===== src/rtl/or_operand_loader_if.sv =====
// Operand-loader bus: a serial bit stream in, and a registered operand pair out.
// Ports: sin/sin_valid/sin_ready form the serial side; a_out/b_out/pair_valid/pair_ready
// form the pair side; overrun/clr_overrun carry the sticky error flag and its clear.
interface or_operand_loader_if #(
    parameter int WIDTH = 4
);
    logic             sin;
    logic             sin_valid;
    logic             sin_ready;
    logic [WIDTH-1:0] a_out;
    logic [WIDTH-1:0] b_out;
    logic             pair_valid;
    logic             pair_ready;
    logic             overrun;
    logic             clr_overrun;

    // The loader itself.
    modport slave (
        input  sin, sin_valid, pair_ready, clr_overrun,
        output sin_ready, a_out, b_out, pair_valid, overrun
    );

    // The stream source and pair consumer.
    modport master (
        output sin, sin_valid, pair_ready, clr_overrun,
        input  sin_ready, a_out, b_out, pair_valid, overrun
    );
endinterface


===== src/rtl/or_operand_loader.sv =====
// Deserialises a 1-bit MSB-first stream into operand A then B and holds the pair for the OR stage.
// Latency: pair_valid rises the cycle after the 2*WIDTH-th accepted bit; minimum pair period 2*WIDTH+1.
// Backpressure: sin_ready drops while a pair is held; bits offered then are dropped and flag overrun.
// Ports: clk, rst (sync, active high); bus = or_operand_loader_if.slave carrying
// sin/sin_valid/sin_ready, a_out/b_out/pair_valid/pair_ready, overrun/clr_overrun.
module or_operand_loader #(
    parameter int WIDTH = 4
) (
    input  logic                 clk,
    input  logic                 rst,
    or_operand_loader_if.slave   bus
);
    // Wide enough to hold WIDTH-1, and never zero bits wide.
    localparam int CW = (WIDTH < 2) ? 1 : $clog2(WIDTH);
    localparam logic [CW-1:0] CNT_LAST = CW'(WIDTH - 1);
    localparam logic [CW-1:0] CNT_ONE  = (WIDTH == 1) ? CW'(0) : CW'(1);

    typedef enum logic [1:0] {
        IDLE,
        LOAD_A,
        LOAD_B,
        HOLD
    } state_t;

    state_t           state_q;
    state_t           state_d;
    logic [CW-1:0]    bit_cnt;
    logic [WIDTH-1:0] sr_a;
    logic [WIDTH-1:0] sr_b;
    logic [WIDTH-1:0] a_q;
    logic [WIDTH-1:0] b_q;
    logic             pair_valid_q;
    logic             overrun_q;
    logic             sin_ready;
    logic             xfer;
    logic             last_bit;

    // Shift one bit in at the LSB; written via a wider temporary so WIDTH==1 needs no special case.
    function automatic logic [WIDTH-1:0] shift_in(input logic [WIDTH-1:0] sr, input logic b);
        logic [WIDTH:0] tmp;
        tmp = {sr, b};
        return tmp[WIDTH-1:0];
    endfunction

    assign xfer     = bus.sin_valid && sin_ready;
    assign last_bit = (bit_cnt == CNT_LAST);

    // Next state and sin_ready; sin_ready depends on state only.
    always_comb begin
        state_d   = state_q;
        sin_ready = 1'b0;
        case (state_q)
            IDLE: begin
                sin_ready = 1'b1;
                if (xfer) state_d = (WIDTH == 1) ? LOAD_B : LOAD_A;
            end
            LOAD_A: begin
                sin_ready = 1'b1;
                if (xfer && last_bit) state_d = LOAD_B;
            end
            LOAD_B: begin
                sin_ready = 1'b1;
                if (xfer && last_bit) state_d = HOLD;
            end
            HOLD: begin
                if (bus.pair_ready) state_d = IDLE;
            end
            default: state_d = IDLE;
        endcase
    end

    always_ff @(posedge clk) begin
        if (rst) begin
            state_q <= IDLE;
        end else begin
            state_q <= state_d;
        end
    end

    // Datapath: bit counter, shift registers and the held output pair.
    always_ff @(posedge clk) begin
        if (rst) begin
            bit_cnt      <= '0;
            sr_a         <= '0;
            sr_b         <= '0;
            a_q          <= '0;
            b_q          <= '0;
            pair_valid_q <= 1'b0;
        end else begin
            case (state_q)
                IDLE: begin
                    if (xfer) begin
                        sr_a    <= shift_in(sr_a, bus.sin);
                        bit_cnt <= CNT_ONE;
                    end
                end
                LOAD_A: begin
                    if (xfer) begin
                        sr_a    <= shift_in(sr_a, bus.sin);
                        bit_cnt <= last_bit ? '0 : bit_cnt + 1'b1;
                    end
                end
                LOAD_B: begin
                    if (xfer) begin
                        sr_b    <= shift_in(sr_b, bus.sin);
                        bit_cnt <= last_bit ? '0 : bit_cnt + 1'b1;
                        if (last_bit) begin
                            // Take the final B bit straight from sin so the pair appears one cycle earlier.
                            a_q          <= sr_a;
                            b_q          <= shift_in(sr_b, bus.sin);
                            pair_valid_q <= 1'b1;
                        end
                    end
                end
                HOLD: begin
                    // Operands are kept after acceptance; only the valid flag drops.
                    if (bus.pair_ready) pair_valid_q <= 1'b0;
                end
                default: ;
            endcase
        end
    end

    // Sticky overrun: a new drop wins over a same-cycle clear.
    always_ff @(posedge clk) begin
        if (rst) begin
            overrun_q <= 1'b0;
        end else if (bus.sin_valid && !sin_ready) begin
            overrun_q <= 1'b1;
        end else if (bus.clr_overrun) begin
            overrun_q <= 1'b0;
        end
    end

    assign bus.sin_ready  = sin_ready;
    assign bus.a_out      = a_q;
    assign bus.b_out      = b_q;
    assign bus.pair_valid = pair_valid_q;
    assign bus.overrun    = overrun_q;
endmodule


===== src/flat_wrapper.sv =====
// flat-port wrapper written by rule: the top's interface ports become plain ports
module or_operand_loader_flat 
#(
    parameter int WIDTH = 4
)
  (clk, rst, bus_sin, bus_sin_valid, bus_pair_ready, bus_clr_overrun, bus_sin_ready, bus_a_out, bus_b_out, bus_pair_valid, bus_overrun);
  or_operand_loader_if #(.WIDTH(WIDTH)) bus_i ();
  input  logic clk;
  input  logic rst;
  input wire logic [$bits(bus_i.sin)-1:0] bus_sin;
  input wire logic [$bits(bus_i.sin_valid)-1:0] bus_sin_valid;
  input wire logic [$bits(bus_i.pair_ready)-1:0] bus_pair_ready;
  input wire logic [$bits(bus_i.clr_overrun)-1:0] bus_clr_overrun;
  output wire logic [$bits(bus_i.sin_ready)-1:0] bus_sin_ready;
  output wire logic [$bits(bus_i.a_out)-1:0] bus_a_out;
  output wire logic [$bits(bus_i.b_out)-1:0] bus_b_out;
  output wire logic [$bits(bus_i.pair_valid)-1:0] bus_pair_valid;
  output wire logic [$bits(bus_i.overrun)-1:0] bus_overrun;
  assign bus_i.sin = bus_sin;
  assign bus_i.sin_valid = bus_sin_valid;
  assign bus_i.pair_ready = bus_pair_ready;
  assign bus_i.clr_overrun = bus_clr_overrun;
  assign bus_sin_ready = bus_i.sin_ready;
  assign bus_a_out = bus_i.a_out;
  assign bus_b_out = bus_i.b_out;
  assign bus_pair_valid = bus_i.pair_valid;
  assign bus_overrun = bus_i.overrun;
  or_operand_loader #(.WIDTH(WIDTH)) u_core (.clk(clk), .rst(rst), .bus(bus_i));
endmodule

===== config.mk =====
export PLATFORM = ihp-sg13g2
export DESIGN_NAME = or_operand_loader_flat
export DESIGN_NICKNAME = d
export VERILOG_FILES = /design/src/rtl/or_operand_loader_if.sv /design/src/rtl/or_operand_loader.sv /design/src/flat_wrapper.sv
export SDC_FILE = /design/constraint.sdc
export NUM_CORES = 1
export LEC_CHECK = 0
export BUFFER_PORTS_ARGS = -buffer_cell sg13g2_buf_2
export CORE_AREA = 20 20 87 90
export CTS_BUF_LIST = sg13g2_buf_16
export DETAILED_ROUTE_END_ITERATION = 10
export DIE_AREA = 0 0 107 110
export HOLD_SLACK_MARGIN = 0.15
export PLACE_DENSITY_LB_ADDON = 0.1
export SLEW_MARGIN = 0
export SYNTH_ARGS = -nofsm -noshare
export SYNTH_HDL_FRONTEND = slang
export SYNTH_SLANG_ARGS = --single-unit

===== constraint.sdc =====
create_clock -name clk -period 3.4 [get_ports clk]
set_clock_uncertainty 0.2 [all_clocks]
set_input_delay 0.34 -clock clk [delete_from_list [all_inputs] [get_ports clk]]
set_output_delay 0.34 -clock clk [all_outputs]
set_load 0.01 [all_outputs]

==> flow_summary_export.csv, run 1 <==
group,metric,value,unit
timing,setup_repair_after_global_routing_missed_its_margin,"false",
run_status,result_of_the_run,"finished, final reports clean",
floorplan,design.die.area,11800,um2
worst_setup_path,worstReg2RegEnd,"u_core.sr_a[2]$_SDFFE_PP0P_",
cts,insertion_delay,0.13,ns
cts,post_cts_resize_count,0,
power_and_ir_drop,combPwrFrac,3.1,%
timing,tightestPinTransition,0.236,ns
cts,cts.path.max_buffers,2,
global_route,first_global_vias,817,
worst_setup_path,timing_worst_setup_path_type,"in -> reg",
cts,clkTransAtPathRegs,0.02,ns
cts,cts-buffers-inserted,5,
global_route,antenna_found_initial,0,
yosys,synthCells,106,
place,port-buffer-count,16,
global_route,grt_overflow_total,0,
power_and_ir_drop,sequential_power_share,52.0,%
place,dp_worst_setup_slack,1.98,ns
detailed_routing,wl_metal2,1760,um
timing,final_hold_viol_count,0,
final_layout,fill_cells,244,
floorplan,initial_utilization,45.1,%
timing,final_hold_slack,0.172,ns
detailed_routing,via_count,811,
timing,layout_min_cycle_time,1.64,ns
power_and_ir_drop,worst_ir_drop_vdd,1390,uV
final_layout,finish.instance_area,2600,um2
worst_setup_path,cp-start-kind,"input pin",
floorplan,floorplan.io_pins,17,
power_and_ir_drop,totalPowerFinal,657,uW
timing,finalSetupViolCount,0,
final_layout,proportion_of_layout_cells_with_a_drive_suffix_above_1,14.1,%
timing,finalWorstSetupSlack,1.76,ns
yosys,synth_area,1930,um2
worst_setup_path,crit_path_cell_trace,"buf_2 > buf_1 > buf_1 > nor2b_1 > nand2_1 > a21oi_1 > dlygate4sd3_1",
final_layout,num-nets-final,168,
worst_setup_path,worst_r2r_startpoint,"u_core.sr_a[1]$_SDFFE_PP0P_",
yosys,syn_area_per_cell,18.2,um2
cts,clock-sinks,21,
detailed_routing,drc_violation_count_after_routing,0,
timing,timing.slew.headroom,90.6,%
yosys,synth_seq_area_share,53.2,%
yosys,synth_xor_area_share,0.751,%
cts,hold_buffers,12,
floorplan,die_height,110,um
timing,timing.final.crit_share,48.3,%
power_and_ir_drop,p_leak,119,nW
floorplan,rows,17,
detailed_routing,route.detailed.wl_per_inst,19.2,um
worst_setup_path,path_max_fanout,7,
floorplan,tap_cells,0,
worst_setup_path,worst_r2r_path_depth,4,
hold_path,holdPathEnd,"u_core.state_q[1]$_SDFFE_PP0P_",
place,dp.cells,143,
place,hpwl,2290,um
detailed_routing,via_per_inst,4.98,
worst_setup_path,crit_arrival,1.45,ns
timing,max_freq,609,MHz
power_and_ir_drop,switching_share,14.1,%
detailed_routing,aggregate_routed_wire_length,3130,um
detailed_routing,postRouteAntennaNets,0,
floorplan,placeableCoreArea,4290,um2
final_layout,fin_cells,163,
detailed_routing,dr.first_iter.drc_count,41,
cts,cts_tree,"built",
timing,drv_fanout,0,
yosys,combinational_family_with_the_most_area_after_synthesis,"simple AND/OR/NAND/NOR gates",
worst_setup_path,crit_end_element,"register",
run,max_cap_violations,0,
power_and_ir_drop,share_clk_of_total_power,44.9,%
place,globalplace.congestion,0.486,
power_and_ir_drop,power_density,253,nW/um2
worst_setup_path,critPathMaxStageDelay,0.38,ns
cts,cts.repair_timing.setup_buffer_count,0,
cts,cts_root_buffer,"buf_16",
yosys,synthMuxAreaShare,7.51,%
hold_path,holdCritPathClass,"in -> reg",
hold_path,hold_path_depth,2,
global_route,grt_pass1_wl,4870,um
power_and_ir_drop,internal_power,564,uW
global_route,track_usage,3.86,%
yosys,yosysWarnings,1,
worst_setup_path,crit_required,3.21,ns
cts,htree_num_levels,2,
timing,fin_setup_tns,0,ns
yosys,synth-compound-area-share,8.17,%
final_layout,area.growth.synth_to_final,34.5,%
final_layout,postLayoutCoreUtil,60.6,%
place,postPlaceCellArea,2160,um2
yosys,synth-seq-cells,21,
detailed_routing,dr.pass1.iters,4,
detailed_routing,detailroute.wirelength.metal3,1350,um
worst_setup_path,setup.reg_to_reg.worst_slack,2.03,ns
yosys,yosys.area_share.simple,22.3,%
detailed_routing,metal4_length,20,um
hold_path,hold_start,"bus_pair_ready",
timing,slew_violations,0,
worst_setup_path,timing.critical_path.slowest_stage_cell,"dlygate4sd3_1",
final_layout,antenna_cells,0,
global_route,grt_start_max_net_pins,9,
worst_setup_path,critPathMostFrequentCell,"buf_1",
yosys,post_synth_num_cell_types,27,
floorplan,floorplan_die_width,107,um
power_and_ir_drop,net-switching-power,92.9,uW
## worst max-delay path: cells and delay by family
family,cells,cell delay (ns)
buffers and inverters,4,0.74
AND/OR/NAND/NOR,2,0.30
AO/OA/AOI/OAI,1,0.07
## worst max path at each step
stage	slack, ns	start	depth (start not counted)	to
global placement	2.00	bus_sin_valid	6	u_core.sr_a[1]$_SDFFE_PP0P_
CTS	1.76	bus_sin_valid	7	u_core.sr_a[3]$_SDFFE_PP0P_
global route	1.68	bus_sin_valid	7	u_core.sr_a[2]$_SDFFE_PP0P_
finish	1.76	bus_sin_valid	7	u_core.sr_a[3]$_SDFFE_PP0P_
detailed placement	1.98	bus_sin_valid	6	u_core.sr_a[3]$_SDFFE_PP0P_
floorplan	2.27	u_core.state_q[1]$_SDFFE_PP0P_	5	u_core.bus.a_out[0]$_SDFFE_PP0P_
## cells in the final DEF, fill, tap and decap left out, drive strengths merged
cell type    instances
nor4                 1
a221oi               3
or2                  1
xor2                 1
a22oi                1
nand4                2
dlygate4sd3         12
nand2               13
dfrbpq              21
nor2b               18
a21o                 1
nand3b               1
and4                 1
and2                 1
nand3                4
buf                 29
nor2                 3
inv                  8
a21oi                9
nand2b               1
and3                 1
o21ai                1
tiehi               21
nor3                 1
mux2                 8
## power by group through the flow
stage	Sequential, mW	Clock, mW	Combinational, mW
global placement	0.344	0	0.0178
CTS	0.341	0.299	0.0199
floorplan	0.343	0	0.0158
detailed placement	0.344	0	0.0182
global route	0.342	0.308	0.0231
finish	0.341	0.295	0.0205
## cell families after synthesis
family	Yosys count
compound gates	15
mux	8
other cells	1
flops	21
xor+xnor	1
buf+inv	12
simple gates	48
## Yosys cell counts
master	number	area, um2
buf_16	1	45.4
and2_1	1	9.07
nor2_1	3	21.8
and3_1	1	12.7
a221oi_1	3	43.5
nand4_1	2	21.8
buf_8	2	47.2
buf_1	4	29.0
o21ai_1	1	9.07
tiehi	1	7.26
and4_1	1	14.5
or2_2	1	10.9
a22oi_1	1	10.8
nand3b_1	1	12.7
nor2b_2	1	12.7
inv_1	5	27.2
dfrbpq_1	21	1030
nor3_1	1	9.07
nor2b_1	17	154
nand3_1	4	36.3
nor4_1	1	10.9
xor2_1	1	14.5
nand2_1	13	94.3
a21o_1	1	12.7
mux2_1	8	145
nand2b_1	1	9.07
a21oi_1	9	81.6
## sequential cells by signal (all words and copies together), names as in the netlist
| name | cells |
|---|---|
| u_core.bus.a_out | 4 |
| u_core.sr_b | 3 |
| u_core.bus.pair_valid | 1 |
| u_core.bus.overrun | 1 |
| u_core.state_q | 2 |
| u_core.bus.b_out | 4 |
| u_core.sr_a | 4 |
| u_core.bit_cnt | 2 |
## layer usage
layer	global-route usage [%]	up-vias	part of all wire, %
Metal5	0	-	0
Metal4	0	0	0.64
Metal3	6.11	6	43
Metal2	9.67	341	56
Metal1	-	464	-
## cell type report
class	count	area (um2)	share of cell area (%)
inverter	5	27.2	1.05
multi-input combinational	72	748	28.8
clock buffer	5	227	8.73
tie	21	152	5.87
sequential	21	1030	39.6
timing repair buffer	36	399	15.4
clock inverter	3	16.3	0.628
No activity file was read; power rests on OpenSTA's default activity.
==> run 2: changes to the inputs <==
Settings changed: ABC_AREA set to 1, CORE_AREA 20 20 87 90 to 20 20 84 87, DIE_AREA 0 0 107 110 to 0 0 104 107.
Clock period 3.4 ns to 1.35 ns, I/O delays scaled along.
==> run 2 against run 1 <==
  * Non-clock buffer count is 3 higher
  * Critical path depth is 1 lower
  * Core utilization up 2.1 points
  * Final cell count increased by 3.7%
  * Die area decreased by 5.5%
  * Critical path type unchanged
  * Cell area down 1.0%
==> flow_summary_export.csv, run 2 <==
group,metric,value,unit
run_status,result_of_the_run,"finished, final reports clean",
global_route,grt_start_max_net_pins,9,
worst_setup_path,cp-start-kind,"input pin",
cts,insertion_delay,0.13,ns
detailed_routing,dr.pass1.iters,4,
yosys,synth_top_cell_area_share,58.3,%
place,port-buffer-count,16,
yosys,synth-seq-cells,21,
worst_setup_path,critical_path_buf_inv_count,4,
global_route,first_global_vias,887,
cts,clock-sinks,21,
yosys,ys_top_cells_by_count,"21 x dfrbpq_1, 17 x a21oi_1, 16 x inv_1, 15 x o21ai_1, 9 x nand2_1",
cts,htree_num_levels,2,
floorplan,tap_cells,0,
worst_setup_path,crit_required,1.15,ns
floorplan,placeableCoreArea,4100,um2
worst_setup_path,critPathMostFrequentCell,"buf_2",
global_route,track_usage,4.49,%
timing,finalSetupViolCount,0,
worst_setup_path,setup.reg_to_reg.worst_slack,0.12,ns
power_and_ir_drop,worst_ir_drop_vdd,12100,uV
detailed_routing,route.detailed.wl_per_inst,18.5,um
detailed_routing,drc_violation_count_after_routing,0,
detailed_routing,via_count,829,
yosys,post_synth_num_cell_types,17,
worst_setup_path,critPathMaxStageDelay,0.36,ns
yosys,dominantRegCellSynth,"dfrbpq_1",
worst_setup_path,worstReg2RegEnd,"u_core.bus.b_out[2]$_SDFFE_PP0P_",
final_layout,most-common-layout-cells,"21 x dfrbpq_1, 21 x tiehi, 19 x inv_1, 18 x dlygate4sd3_1, 18 x buf_2",
place,dp.cells,143,
detailed_routing,metal4_length,57,um
detailed_routing,dr.first_iter.drc_count,29,
floorplan,floorplan_die_width,104,um
place,hpwl,2310,um
cts,cts_root_buffer,"buf_16",
final_layout,proportion_of_layout_cells_with_a_drive_suffix_above_1,16.0,%
worst_setup_path,crit_path_cell_trace,"dlygate4sd3_1 > buf_2 > inv_1 > buf_2 > o21ai_1 > a21oi_1",
global_route,antenna_found_initial,0,
hold_path,holdPathEnd,"u_core.bus.a_out[2]$_SDFFE_PP0P_",
detailed_routing,wl_metal2,1770,um
worst_setup_path,timing.critical_path.slowest_stage_cell,"dlygate4sd3_1",
timing,drv_fanout,0,
detailed_routing,via_per_inst,4.91,
place,globalplace.congestion,0.502,
cts,cts-buffers-inserted,5,
yosys,syn_area_per_cell,16.8,um2
timing,fin_setup_tns,0,ns
timing,max_freq,797,MHz
yosys,yosysWarnings,1,
timing,tightestPinTransition,0.307,ns
yosys,yosysMostFrequentCell,"dfrbpq_1",
floorplan,design.die.area,11100,um2
yosys,synth_area_leader_cell,"dfrbpq_1",
floorplan,initial_utilization,43.0,%
timing,timing.final.crit_share,93.0,%
worst_setup_path,worst_r2r_path_depth,5,
worst_setup_path,crit_arrival,1.06,ns
hold_path,holdCritPathClass,"reg -> reg",
timing,slew_violations,0,
power_and_ir_drop,power_density,788,nW/um2
yosys,synth_area,1770,um2
hold_path,hold_start,"u_core.bus.a_out[2]$_SDFFE_PP0P_",
floorplan,floorplan.io_pins,17,
global_route,grt_pass1_wl,5190,um
detailed_routing,detailroute.wirelength.metal3,1300,um
cts,post_cts_resize_count,0,
worst_setup_path,critical_path.top_delay_family,"buffers and inverters",
worst_setup_path,path_max_fanout,8,
timing,timing.slew.headroom,87.7,%
cts,clkTransAtPathRegs,0.02,ns
final_layout,num-nets-final,174,
global_route,grt_overflow_total,0,
detailed_routing,aggregate_routed_wire_length,3130,um
floorplan,rows,17,
worst_setup_path,worst_r2r_startpoint,"u_core.state_q[1]$_SDFFE_PP0P_",
timing,setup_repair_after_global_routing_missed_its_margin,"false",
worst_setup_path,crit_end_element,"register",
final_layout,antenna_cells,0,
yosys,netlist_top_cells_area,"dfrbpq_1 58%, a21oi_1 8.7%, o21ai_1 7.7%",
timing,layout_min_cycle_time,1.26,ns
final_layout,fin_cells,169,
detailed_routing,postRouteAntennaNets,0,
final_layout,area.growth.synth_to_final,45.6,%
final_layout,fill_cells,226,
floorplan,die_height,107,um
timing,final_hold_viol_count,0,
run,max_cap_violations,0,
cts,cts.path.max_buffers,2,
worst_setup_path,timing_worst_setup_path_type,"in -> reg",
yosys,synth_seq_area_share,58.3,%
power_and_ir_drop,p_leak,111,nW
yosys,synthCells,105,
hold_path,hold_path_depth,2,
cts,cts_tree,"built",
## run 2: changes by cell type in the layout (fill, tap and decap cells not counted), moves of 5 or more
cell	delta
dlygate4sd3_1	+6
inv_1	+11
a21oi_1	+8
mux2_1	-8
o21ai_1	+14
nor2b_1	-13
buf_1	-5
## run 2: worst max path at each step
stage | end | cells past startpoint | from | slack, ns
after floorplan | u_core.bus.a_out[1]$_SDFFE_PP0P_ | 6 | u_core.state_q[1]$_SDFFE_PP0P_ | 0.23
after global placement | u_core.bus.b_out[2]$_SDFFE_PP0P_ | 5 | u_core.state_q[1]$_SDFFE_PP0P_ | 0.17
after detailed placement | u_core.bus.a_out[3]$_SDFFE_PP0P_ | 5 | u_core.state_q[1]$_SDFFE_PP0P_ | 0.12
after CTS | u_core.bus.a_out[3]$_SDFFE_PP0P_ | 6 | rst | 0.09
after global routing | u_core.bus.a_out[3]$_SDFFE_PP0P_ | 5 | u_core.state_q[1]$_SDFFE_PP0P_ | 0.02
final | u_core.sr_a[2]$_SDFFE_PP0P_ | 6 | rst | 0.09
## run 2: area by class of cell
| cell class | count | area (um2) | area share (%) |
|---|---|---|---|
| flip-flops and latches | 21 | 1030 | 40.0 |
| inverters | 16 | 87.1 | 3.39 |
| tie cells | 21 | 152 | 5.93 |
| multi-input cells | 64 | 581 | 22.6 |
| clock buffers | 5 | 227 | 8.82 |
| clock inverters | 3 | 16.3 | 0.635 |
| repair buffers | 39 | 479 | 18.6 |
## run 2: repair_timing
item / in CTS / in global routing
endpoints found under the hold margin: 21 / 0
setup endpoints to repair: 0 / 0
setup buffers: 0 / 0
hold buffers: 18 / 0
## run 2: power by group
group	switching (mW)	internal (mW)
clock	0.198	0.545
combinational	0.154	0.142
sequential	0.0416	0.947
total	0.393	1.63
## run 2: worst register-to-register path: cells and delay by family, from the launching register on
| kind | cells | stage delay, ns |
|---|---|---|
| simple gates | 2 | 0.32 |
| flops | 1 | 0.27 |
| buf+inv | 1 | 0.16 |
| compound gates | 2 | 0.15 |
## run 2: kinds of logic (layout without fill, tap and decap cells)
logic type | after synthesis | count (layout) | share of synthesized area, %
AOI/OAI and AO/OA | 34 | 34 | 18.1
xor gates and xnor gates | 1 | 1 | 0.822
buffers and inverters | 19 | 63 | 8.43
DFF | 21 | 21 | 58.3
other | 1 | 21 | 0.411
and+or+nand+nor | 29 | 29 | 14.0
## run 2: per-layer routing
metal	up-vias	track usage, %	part of all wire (%)
Metal1	469	-	-
Metal2	351	12.2	57
Metal3	9	6.60	41
Metal4	0	0	1.8
Metal5	-	0	0
## run 2: stage by stage
stage	power (mW)	hold WS (ns)	cell area (um2)	utilization (%)	setup WS [ns]
after floorplan	1.19	-0.0123	1910	-	0.228
after detailed placement	1.23	0.0814	2030	49.6	0.124
after global routing	2.11	0.162	2570	62.7	0.0208
after CTS	2.04	0.153	2570	62.7	0.0884
after global placement	1.22	0.0815	2030	49.6	0.174
final	2.03	0.147	2570	62.7	0.0949
==> run 3: changes to the inputs <==
Settings changed: CTS_BUF_LIST sg13g2_buf_16 to not set.
==> run 3 against run 2 <==
  * Total power fell by 27%
  * Routed wire length rose by 0.54%
  * Critical path type unchanged
  * Cell area fell by 7.5%
  * Largest cell class unchanged
  * Highest routed layer unchanged
  * Core utilization fell by 4.7 points
==> flow_summary_export.csv, run 3 (synthesis gave the netlist of run 2 again) <==
group,metric,value,unit
detailed_routing,dr.pass1.iters,4,
timing,timing.slew.headroom,87.9,%
global_route,grt_pass1_wl,5060,um
worst_setup_path,path_max_fanout,6,
timing,finalSetupViolCount,0,
worst_setup_path,crit_path_cell_trace,"dlygate4sd3_1 > buf_2 > nand3_1 > nor2_2 > buf_2 > buf_1 > o21ai_1 > a21oi_2",
worst_setup_path,timing.critical_path.slowest_stage_cell,"dlygate4sd3_1",
final_layout,proportion_of_layout_cells_with_a_drive_suffix_above_1,16.4,%
cts,cts_tree,"built",
final_layout,area.growth.synth_to_final,34.7,%
cts,clock-sinks,21,
timing,slew_violations,0,
worst_setup_path,cp-start-kind,"input pin",
detailed_routing,postRouteAntennaNets,0,
final_layout,most_common_cell_after_layout_fill_and_taps_aside,"buf_2",
cts,clkTransAtPathRegs,0.06,ns
hold_path,holdCritPathClass,"reg -> reg",
power_and_ir_drop,internal_power,1.16,mW
floorplan,floorplan.io_pins,17,
final_layout,antenna_cells,0,
power_and_ir_drop,sequential_power_share,65.8,%
detailed_routing,via_per_inst,4.87,
final_layout,final-seq-area,1030,um2
hold_path,hold_path_depth,2,
final_layout,multi_input_area,581,um2
cts,cts-buffers-inserted,5,
cts,htree_num_levels,2,
final_layout,fill_cells,245,
timing,final_hold_viol_count,0,
floorplan,placeableCoreArea,4100,um2
timing,fin_setup_tns,0,ns
timing,final_hold_slack,0.149,ns
global_route,first_global_vias,874,
timing,setup_repair_after_global_routing_missed_its_margin,"false",
power_and_ir_drop,net-switching-power,328,uW
cts,post_cts_resize_count,0,
detailed_routing,dr.first_iter.drc_count,25,
run,max_cap_violations,0,
worst_setup_path,worst_r2r_path_depth,6,
timing,layout_min_cycle_time,1.32,ns
global_route,track_usage,4.29,%
floorplan,initial_utilization,43.0,%
power_and_ir_drop,combPwrFrac,19.8,%
power_and_ir_drop,share_clk_of_total_power,14.4,%
timing,timing.final.crit_share,97.6,%
place,globalplace.congestion,0.502,
place,postPlaceCellArea,2030,um2
final_layout,finish.instance_area,2380,um2
power_and_ir_drop,switching_share,22.1,%
floorplan,die_height,107,um
floorplan,design.die.area,11100,um2
worst_setup_path,critPathMostFrequentCell,"buf_2",
power_and_ir_drop,p_leak,116,nW
timing,max_freq,759,MHz
place,hpwl,2310,um
run_status,result_of_the_run,"finished, final reports clean",
floorplan,rows,17,
detailed_routing,aggregate_routed_wire_length,3150,um
worst_setup_path,crit_end_element,"register",
worst_setup_path,timing_worst_setup_path_type,"in -> reg",
floorplan,floorplan_die_width,104,um
worst_setup_path,crit_arrival,1.19,ns
power_and_ir_drop,worst_ir_drop_vdd,4470,uV
worst_setup_path,crit_required,1.23,ns
timing,tightestPinTransition,0.303,ns
final_layout,most-common-layout-cells,"24 x buf_2, 21 x dfrbpq_1, 21 x tiehi, 19 x inv_1, 17 x a21oi_1",
global_route,grt_overflow_total,0,
global_route,grt_start_max_net_pins,9,
global_route,antenna_found_initial,0,
detailed_routing,drc_violation_count_after_routing,0,
detailed_routing,route.detailed.wl_per_inst,18.4,um
worst_setup_path,critPathMaxStageDelay,0.35,ns
cts,cts_root_buffer,"buf_2",
cts,cts.path.max_buffers,2,
detailed_routing,via_count,832,
place,port-buffer-count,16,
final_layout,num-nets-final,176,
cts,insertion_delay,0.19,ns
floorplan,tap_cells,0,
power_and_ir_drop,power_density,625,nW/um2
timing,drv_fanout,0,
-- run 3: worst paths after layout --
kind,start,slack (ns),endpoint
worst max-delay path,bus_sin_valid,0.03,u_core.bus.a_out[2]$_SDFFE_PP0P_
worst min-delay path,u_core.bus.a_out[0]$_SDFFE_PP0P_,0.15,u_core.bus.a_out[0]$_SDFFE_PP0P_
worst max register to register,u_core.state_q[1]$_SDFFE_PP0P_,0.11,u_core.bus.a_out[2]$_SDFFE_PP0P_
worst min register to register,u_core.bus.a_out[0]$_SDFFE_PP0P_,0.15,u_core.bus.a_out[0]$_SDFFE_PP0P_
-- run 3: per-stage QoR --
stage	utilization [%]	total power [mW]	std cells	worst slack, ns
floorplan	-	1.19	125	0.228
global placement	49.6	1.22	143	0.174
detailed placement	49.6	1.23	143	0.124
CTS	57.1	1.49	166	0.0185
global route	58.0	1.56	171	0.0115
finish	58.0	1.49	171	0.0325
-- run 3: timing repair --
item                                    4_1_cts  5_1_grt
hold buffers                                 15        0
setup buffers                                 0        5
endpoints found under the setup margin        0        4
hold endpoints to repair                     21        0
-- run 3: routing by layer --
metal,part of all wire [%],global-route usage [%],up-vias,wire length (um)
Metal2,58,11.9,354,1820
Metal1,-,-,467,-
Metal4,1.8,0,0,56
Metal5,0,0,-,0
Metal3,40,6.17,11,1270
-- run 3: power groups by stage --
stage / Combinational (mW) / Clock, mW / Sequential, mW
floorplan: 0.215 / 0 / 0.979
global placement: 0.224 / 0 / 0.997
detailed placement: 0.229 / 0 / 1.00
CTS: 0.290 / 0.225 / 0.977
global route: 0.327 / 0.252 / 0.982
finish: 0.295 / 0.214 / 0.978
-- run 3: cell type report --
| type | instances | area share [%] |
|---|---|---|
| clock buffers | 5 | 1.91 |
| clock inverters | 3 | 0.686 |
| repair buffers | 41 | 19.7 |
| multi-input cells | 64 | 24.4 |
| flip-flops and latches | 21 | 43.2 |
| inverters | 16 | 3.66 |
| tie cells | 21 | 6.41 |
-- run 3: critical path, delay by kind of cell --
| kind | cells | cell delay (ns) |
|---|---|---|
| buffers and inverters | 4 | 0.67 |
| AO/OA/AOI/OAI | 2 | 0.14 |
| AND/OR/NAND/NOR | 2 | 0.26 |
